$ cat config.mk
export PLATFORM = ihp-sg13g2
export DESIGN_NAME = rng_card_dealer
export DESIGN_NICKNAME = d
export VERILOG_FILES = /design/src/rtl/rng_pkg.sv /design/src/rtl/rng_card_decode.sv /design/src/rtl/rng_card_dealer.sv
export SDC_FILE = /design/constraint.sdc
export NUM_CORES = 1
export LEC_CHECK = 0
export BUFFER_PORTS_ARGS = -buffer_cell sg13g2_buf_2
export CORE_UTILIZATION = 65
export CTS_CLUSTER_DIAMETER = 200
export DETAILED_ROUTE_END_ITERATION = 7
export PLACE_DENSITY = 0.85
export SLEW_MARGIN = 20
export SYNTH_ARGS = -nofsm -noshare
export SYNTH_HDL_FRONTEND = slang
export SYNTH_HIERARCHICAL = 1
export SYNTH_SLANG_ARGS = --single-unit
$ cat constraint.sdc
create_clock -name clk_dp_c_i -period 3 [get_ports clk_dp_c_i]
set_input_delay 0.45 -clock clk_dp_c_i [delete_from_list [all_inputs] [get_ports clk_dp_c_i]]
set_output_delay 0.45 -clock clk_dp_c_i [all_outputs]
set_load 0.005 [all_outputs]
$ cat src/rtl/rng_pkg.sv
// Shared constants and encodings for the card dealer and its decode helper.
package rng_pkg;

  localparam int DECK_SIZE      = 52;
  localparam int CARDS_PER_SUIT = 13;

  typedef enum logic [2:0] {
    ST_IDLE,
    ST_SPIN,
    ST_SAMPLE,
    ST_PROBE,
    ST_PRESENT
  } state_e;

  typedef enum logic [1:0] {
    SUIT_CLUBS    = 2'd0,
    SUIT_DIAMONDS = 2'd1,
    SUIT_HEARTS   = 2'd2,
    SUIT_SPADES   = 2'd3
  } suit_e;

endpackage

$ cat src/rtl/rng_card_decode.sv
// Combinational card index (1..52) to suit/rank using a compare/subtract chain.
module rng_card_decode
  import rng_pkg::*;
(
  input  logic [5:0] card,
  output logic [1:0] suit,
  output logic [3:0] rank
);

  localparam logic [5:0] SUIT1_BASE = 6'(CARDS_PER_SUIT);
  localparam logic [5:0] SUIT2_BASE = 6'(2 * CARDS_PER_SUIT);
  localparam logic [5:0] SUIT3_BASE = 6'(3 * CARDS_PER_SUIT);

  logic [5:0] idx;

  always_comb begin
    // NOTE: defaults first so every path assigns both outputs; no latch is inferred.
    idx  = card - 6'd1;
    suit = SUIT_CLUBS;
    rank = 4'(idx + 6'd1);
    if (idx >= SUIT3_BASE) begin
      suit = SUIT_SPADES;
      rank = 4'(idx - SUIT3_BASE + 6'd1);
    end else if (idx >= SUIT2_BASE) begin
      suit = SUIT_HEARTS;
      rank = 4'(idx - SUIT2_BASE + 6'd1);
    end else if (idx >= SUIT1_BASE) begin
      suit = SUIT_DIAMONDS;
      rank = 4'(idx - SUIT1_BASE + 6'd1);
    end
  end

endmodule

$ cat src/rtl/rng_card_dealer.sv
// Spins the external card counter, samples a draw, rejects dealt/invalid values
// by probing forward, and presents each unique card over valid/ready.
module rng_card_dealer #(
  parameter int MIN_SPIN  = 16,
  parameter int DECK_SIZE = rng_pkg::DECK_SIZE
) (
  input  logic       clk_dp_c_i,
  input  logic       rst_dp_c_i,
  input  logic       deal_req_i,
  input  logic       shuffle_i,
  input  logic [7:0] next_card_i,
  input  logic       card_ready_i,
  output logic       req_card_state_o,
  output logic       card_valid_o,
  output logic [5:0] card_o,
  output logic [1:0] suit_o,
  output logic [3:0] rank_o,
  output logic [5:0] cards_left_o,
  output logic       deck_empty_o,
  output logic       busy_o
);
  import rng_pkg::*;

  localparam logic [7:0] SPIN_LAST = 8'(MIN_SPIN - 1);
  localparam logic [7:0] DECK_LAST = 8'(DECK_SIZE);

  state_e               state;
  logic [7:0]           spin_cnt;
  logic [7:0]           cand;
  logic [DECK_SIZE:1]   dealt_mask;
  logic [5:0]           cand_idx;
  logic                 cand_ok;
  logic                 cand_free;
  logic [1:0]           dec_suit;
  logic [3:0]           dec_rank;

  assign cand_idx     = cand[5:0];
  assign cand_ok      = (cand != 8'd0) && (cand <= DECK_LAST);
  assign busy_o       = (state != ST_IDLE);
  assign deck_empty_o = (cards_left_o == 6'd0);

  always_comb begin
    cand_free = 1'b0;
    if (cand_ok) cand_free = !dealt_mask[cand_idx];
  end

  rng_card_decode u_decode (
    .card (cand_idx),
    .suit (dec_suit),
    .rank (dec_rank)
  );

  // NOTE: sequential state uses non-blocking assignments so every register
  // sees the pre-edge values of the others.
  always_ff @(posedge clk_dp_c_i or negedge rst_dp_c_i) begin
    if (!rst_dp_c_i) begin
      state            <= ST_IDLE;
      spin_cnt         <= 8'd0;
      cand             <= 8'd0;
      // NOTE: the dealt flags are control state, not storage, so they are reset.
      dealt_mask       <= '0;
      cards_left_o     <= 6'(DECK_SIZE);
      req_card_state_o <= 1'b0;
      card_valid_o     <= 1'b0;
      card_o           <= 6'd0;
      suit_o           <= 2'd0;
      rank_o           <= 4'd0;
    end else if (shuffle_i) begin
      // Shuffle overrides everything, including a handshake in the same cycle.
      state            <= ST_IDLE;
      spin_cnt         <= 8'd0;
      dealt_mask       <= '0;
      cards_left_o     <= 6'(DECK_SIZE);
      req_card_state_o <= 1'b0;
      card_valid_o     <= 1'b0;
    end else begin
      case (state)
        ST_IDLE: begin
          if (deal_req_i && !deck_empty_o) begin
            state            <= ST_SPIN;
            spin_cnt         <= 8'd0;
            req_card_state_o <= 1'b1;
          end
        end
        ST_SPIN: begin
          if (spin_cnt != 8'hFF) spin_cnt <= spin_cnt + 8'd1;
          if (!deal_req_i && (spin_cnt >= SPIN_LAST)) begin
            state            <= ST_SAMPLE;
            req_card_state_o <= 1'b0;
          end
        end
        ST_SAMPLE: begin
          cand  <= next_card_i;
          state <= ST_PROBE;
        end
        ST_PROBE: begin
          if (cand_free) begin
            dealt_mask[cand_idx] <= 1'b1;
            cards_left_o         <= cards_left_o - 6'd1;
            card_o               <= cand_idx;
            suit_o               <= dec_suit;
            rank_o               <= dec_rank;
            card_valid_o         <= 1'b1;
            state                <= ST_PRESENT;
          end else begin
            // Out-of-range values are treated like 0 and wrap to card 1.
            cand <= (!cand_ok || (cand == DECK_LAST)) ? 8'd1 : cand + 8'd1;
          end
        end
        ST_PRESENT: begin
          if (card_ready_i) begin
            card_valid_o <= 1'b0;
            state        <= ST_IDLE;
          end
        end
        default: state <= ST_IDLE;
      endcase
    end
  end

endmodule

# Word-level counts from Yosys, hierarchy flattened
# Index checks and enable logic that the tools add are counted.
op_classes:
  add_sub_neg: 11
  n_div: 0
  n_mul: 0
  n_lt_le_gt_ge: 7
  reduce_logical: 25
  muxes: 38
  bitwise_logic: 2
  n_shift: 0
  eq_ne: 12
ops:
  columns: ["operator", "n"]
  rows:
  - ["$mux W52", 3]
  - ["$or A52 B52 Y52", 1]
  - ["$mux W8", 5]
  - ["$pmux W8 S2", 2]
  - ["$mux W6", 3]
  - ["$add A4 B1 Y4 const B", 4]
  - ["$add A8 B1 Y8 const B", 2]
  - ["$mux W3", 5]
  - ["$ne A3 B3 Y1 const B", 5]
  - ["$pmux W3 S5", 1]
  - ["$reduce_and A3 Y1", 5]
  - ["$mux W4", 3]
  - ["$sub A6 B1 Y6 const B", 2]
  - ["$mux W1", 10]
  - ["$reduce_bool A3 Y1", 3]
  - ["$eq A8 B6 Y1 const B", 1]
  - ["$ge A8 B4 Y1 const B", 1]
  - ["$le A8 B6 Y1 const B", 1]
  - ["$ne A8 B8 Y1 const B", 1]
  - ["$reduce_bool A8 Y1", 1]
  - ["$sub A4 B4 Y4 const B", 2]
  - ["$lt A6 B7 Y1 const B", 1]
  - ["$bmux W1 S6", 1]
  - ["$demux W1 S6", 1]
  - ["other kinds (20)", 31]
totals:
  out_inout_bits: 22
  n_memories: 0
  mem_bits_rw: 0
  latch_bits: 0
  mem_bits_ro: 0
  reg_bits: 91

# Logic depth before layout (Yosys ltp)
logic_depth:
  depth_word: 8
  depth_mapped: 13
  mapped_depth_nobuf: 8

# By module
# Netlist, hierarchy kept.
by_module_without_submodules:
  columns: ["mod", "cells_each", "area_each_um2", "seq_area_each_um2", "n_inst"]
  rows:
  - ["rng_card_dealer", 517, 8567.1, 4458.0, 1]
  - ["rng_card_decode", 89, 956.0, 0.0, 1]

# Worst setup path before layout
# No wires, ideal clock.
synth_timing:
  kind: "register to register"
  from: "reg cand[2]"
  to: "reg card_o[2]"
  n_path_buf: 4
  path_slack_ns: 1.349
  arrival_ns: 1.529
  path_stages_with_launch: 11
  period_less_slack_ns: 1.651
  path_cell_list: "dfrbpq_1 buf_8 buf_8 mux2_1 mux4_1 a22oi_1 nand4_1 buf_2 nor3_2 buf_2 mux2_1"
synth_between:
  elab_chain_cells: 5
  word_cells_on_any_way: 8
  classes_between: "order compare (1); mux (3); reduce/logical (4)"
synth_rtl:
  columns: ["element", "line", "rtl"]
  rows:
  - ["from (decl)", "rng_card_dealer.sv:29", "logic [7:0] cand;"]
  - ["from (signal assigned)", "rng_card_dealer.sv:93", "cand <= next_card_i;"]
  - ["from (signal assigned)", "rng_card_dealer.sv:107", "cand <= (!cand_ok || (cand == DECK_LAST)) ? 8'd1 : cand + 8'd1;"]
  - ["$bmux W1 S6", "rng_card_dealer.sv:44", "if (cand_ok) cand_free = !dealt_mask[cand_idx];"]
  - ["$mux W1 (implied by the code)", "rng_card_dealer.sv:44", null]
  - ["$logic_not A1 Y1", "rng_card_dealer.sv:44", null]
  - ["$mux W1", "rng_card_dealer.sv:44", null]
  - ["$reduce_and A3 Y1 (no line)", null, null]
  - ["to (signal assigned)", "rng_card_dealer.sv:100", "card_o <= cand_idx;"]
  - ["to (decl)", "rng_card_dealer.sv:15", "output logic [5:0] card_o,"]
# Several ways; a longest one is shown, not always the timed one. The select of a mux whose other input is x is not followed.
# A chain may end at the register's enable or synchronous reset.

# Worst setup path in the final report
layout_timing:
  from: "reg cand[0]"
  to: "reg card_o[0]"
# The elaborated chain is that of the path after synthesis.

==> summary.txt <==
GRT
  – First-pass GRT wire length: between 20,000 and 30,000 um
  – GR Overflow Total: 0
  – All-layer global routing usage: around 10%
  – Initial antenna violation count: 0
  – Largest net degree at the start of global routing: 17
  – Vias in the first global route: 4,498

Synthesis
  – Seq/Total Area, Yosys: a little under half
  – Yosys warnings: 4
  – Mux cell area share after synthesis: ~4.6%
  – Largest family of logic cells by synthesized area: simple AND/OR/NAND/NOR gates
  – Top post-synthesis cells by area: dfrbpq_1 (47%), o21ai_1 (7.9%), nand2b_1 (5.3%), nor2_1 (4.6%), a21oi_1 (4.2%)
  – Synth Flop Type: dfrbpq_1
  – Post-synth top area cell: dfrbpq_1
  – Count leader, synth: dfrbpq_1
  – Fraction of the mapped netlist area in simple logic gates: approximately 23%
  – Share of the synthesized area in the top cell type: 46.8%
  – Avg Synthesized Cell Area: ~16 um2
  – Distinct cells, synth: 34
  – Compound-gate portion of the synthesized area: between 10% and 20%
  – Most frequent cells after synthesis: dfrbpq_1 (91), o21ai_1 (83), nor2_1 (61)
  – Mapped cell area: approximately 9500 um2
  – Mapped Nets: 619
  – Mapped Cells: around 600
  – Xor-xnor portion of the synthesized cell area: less than 1%
  – Yosys reg bits: 91

Finish
  – Final nets: between 600 and 700
  – Final Instance Area: between 10,000 and 15,000 um2
  – Layout cell share with drive strength beyond 1: 9.10%
  – Antenna cell count: 0
  – Area growth syn-to-layout: 6.04%
  – Finished Layout Cells: about 680

Worst setup path
  – Setup crit start kind: register
  – R2r setup slk: 0.49 ns
  – CP max-delay cell: nand4_1
  – Max incr delay on CP: 0.31 ns
  – Critical Path End Type: register
  – WP data arrival: 2.72 ns
  – Most used cell, CP: buf_1
  – Worst-path maximum fanout: 8
  – CP Class: register to register
  – Worst endpoint required time: 3.22 ns
  – Crit path cell chain: buf_1, buf_1, mux4_1, nand2b_1, a22oi_1, nand4_1, nor3_2, buf_1, buf_1, mux2_1

Timing
  – Fmax: 399 MHz
  – Tcrit/Tclk final: a little over four fifths
  – Max-fanout violation count: 1
  – Setup_tns: 0 ns
  – Post-route clock skew: ~0.012 ns
  – Max-slew violations: 0
  – RSZ-0062 raised after global routing: false
  – Final setup fails: 0
  – Min Hold Slack: 0.289 ns
  – Slew of the pin with the lowest slew margin: around 0.55 ns
  – Final Hold Fails: 0
  – Worst slew margin: between 70 and 80%
  – Min Tclk post-route: ~2.5 ns

Floorplanning
  – Die ar.: between 20,000 and 25,000 um2
  – IO Count: 35
  – Die W: between 150 and 200 um
  – Initial Util: 67.5%
  – Well tap count: 0
  – FP Rows: 31
  – Overall die height: roughly 160 um
  – Core footprint: between 10,000 and 15,000 um2

Routing
  – DRT iter0 DRCs: roughly 480
  – Via Count: ~4,700
  – Final wirelength: roughly 18,000 um
  – Vias/cell: between 6 and 7
  – Detail Route Antenna Nets: 0
  – Routed WL per cell: approximately 26 um
  – DRC viols: 0
  – Drt pass-1 iters: 5

Place
  – Input/output buffers: 34
  – Dpl hpwl: approximately 14,000 um
  – Area post-placement: slightly below 10,000 um2
  – Gpl congestion: ~0.50
  – # placed instances: ~660

Job
  – Max-Cap Viols: 0

Power
  – Power Density: roughly 240 nW/um2
  – VDD IR-drop max: between 2 and 3 mV
  – Design Power: around 2.4 mW
  – Leakage: 309 nW

Clock network
  – Postcts setup bufs: 0
  – # clock sinks: 91
  – Clock Pin Slew Worst Setup and Hold Paths: ~0.040 ns
  – H-Tree Depth: 4
  – Num CTS Buffers: 17
  – Clock root buffer: buf_4
  – Post-CTS Hold Fix Bufs: 0
  – Clk buf depth: 2
  – CTS tree: done
  – Cts repair resizes: 0
  – Clock latency on the worst-skew pair: ~0.34 ns

Outcome
  – Status: finished with violations
  – Violated checks: fanout limit

Hold path
  – HP Class: register to register
==> placed cells by master, fill, tap and decap left out, drive strengths merged, types with 12 or more instances in the layout <==
| master | instances |
|---|---|
| buf | 118 |
| dfrbpq | 91 |
| o21ai | 83 |
| nor2 | 63 |
| nand2b | 56 |
| a21oi | 44 |
| nand2 | 40 |
| inv | 38 |
| a22oi | 19 |
| nand3 | 18 |
| mux2 | 18 |
| nor2b | 16 |
| nor3 | 13 |
| a221oi | 12 |
==> worst paths after layout <==
check / start / depth (start not counted) / endpoint
max: cand[0] / 10 / card_o[0]
min reg2reg: spin_cnt[3] / 2 / spin_cnt[3]
min: spin_cnt[3] / 2 / spin_cnt[3]
min in group asynchronous: rst_dp_c_i / 1 / state[2]
max reg2reg: cand[0] / 10 / card_o[0]
max in group asynchronous: rst_dp_c_i / 4 / dealt_mask[24]
==> power by group <==
part / total (mW) / switching, mW / internal (mW)
sequential: 1.65 / 0.00267 / 1.64
combinational: 0.0735 / 0.0454 / 0.0280
clock: 0.704 / 0.296 / 0.407
total: 2.42 / 0.344 / 2.08
==> through the flow <==
step	setup WS [ns]	utilization [%]
finish	0.494	71.5
global route	0.329	71.5
CTS	0.536	71.5
detailed placement	0.548	68.6
global placement	0.712	68.6
floorplan	1.35	-
==> metal layers <==
layer	up-vias	track usage, %	wire [um]
Metal4	5	0.414	1130
Metal2	2183	27.8	9370
Metal1	2289	-	-
Metal3	220	14.6	7440
Metal5	-	0.118	61
==> cell type report <==
cell class | count | area, um2
fillers | 641 | 4020
flip-flops and latches | 91 | 4460
inverters | 33 | 181
clock buffers | 17 | 392
repair buffers | 101 | 795
multi-input cells | 434 | 4250
clock inverters | 5 | 27.2
==> worst max-delay path, delay by kind of cell, from the launching register on <==
| kind | cells | cell delay (ns) |
|---|---|---|
| buffers and inverters | 4 | 0.88 |
| AND/OR/NAND/NOR | 3 | 0.68 |
| multiplexers | 2 | 0.47 |
| flip-flops | 1 | 0.26 |
| AO/OA/AOI/OAI | 1 | 0.10 |
==> kinds of logic (layout without fill, tap and decap cells) <==
group / after synthesis / in the layout
AO/OA/AOI/OAI: 165 / 165
XOR/XNOR: 1 / 1
buffers and inverters: 81 / 156
flip-flops: 91 / 91
multiplexers: 21 / 21
AND/OR/NAND/NOR: 247 / 247
==> state kept, by name, summed over array words and instances (netlist names) <==
signal            cells
spin_cnt              8
state                 3
dealt_mask           52
cards_left_o          6
cand                  8
req_card_state_o      1
card_o                6
suit_o                2
rank_o                4
card_valid_o          1
Note: power is estimated with default switching activity, not from simulation.
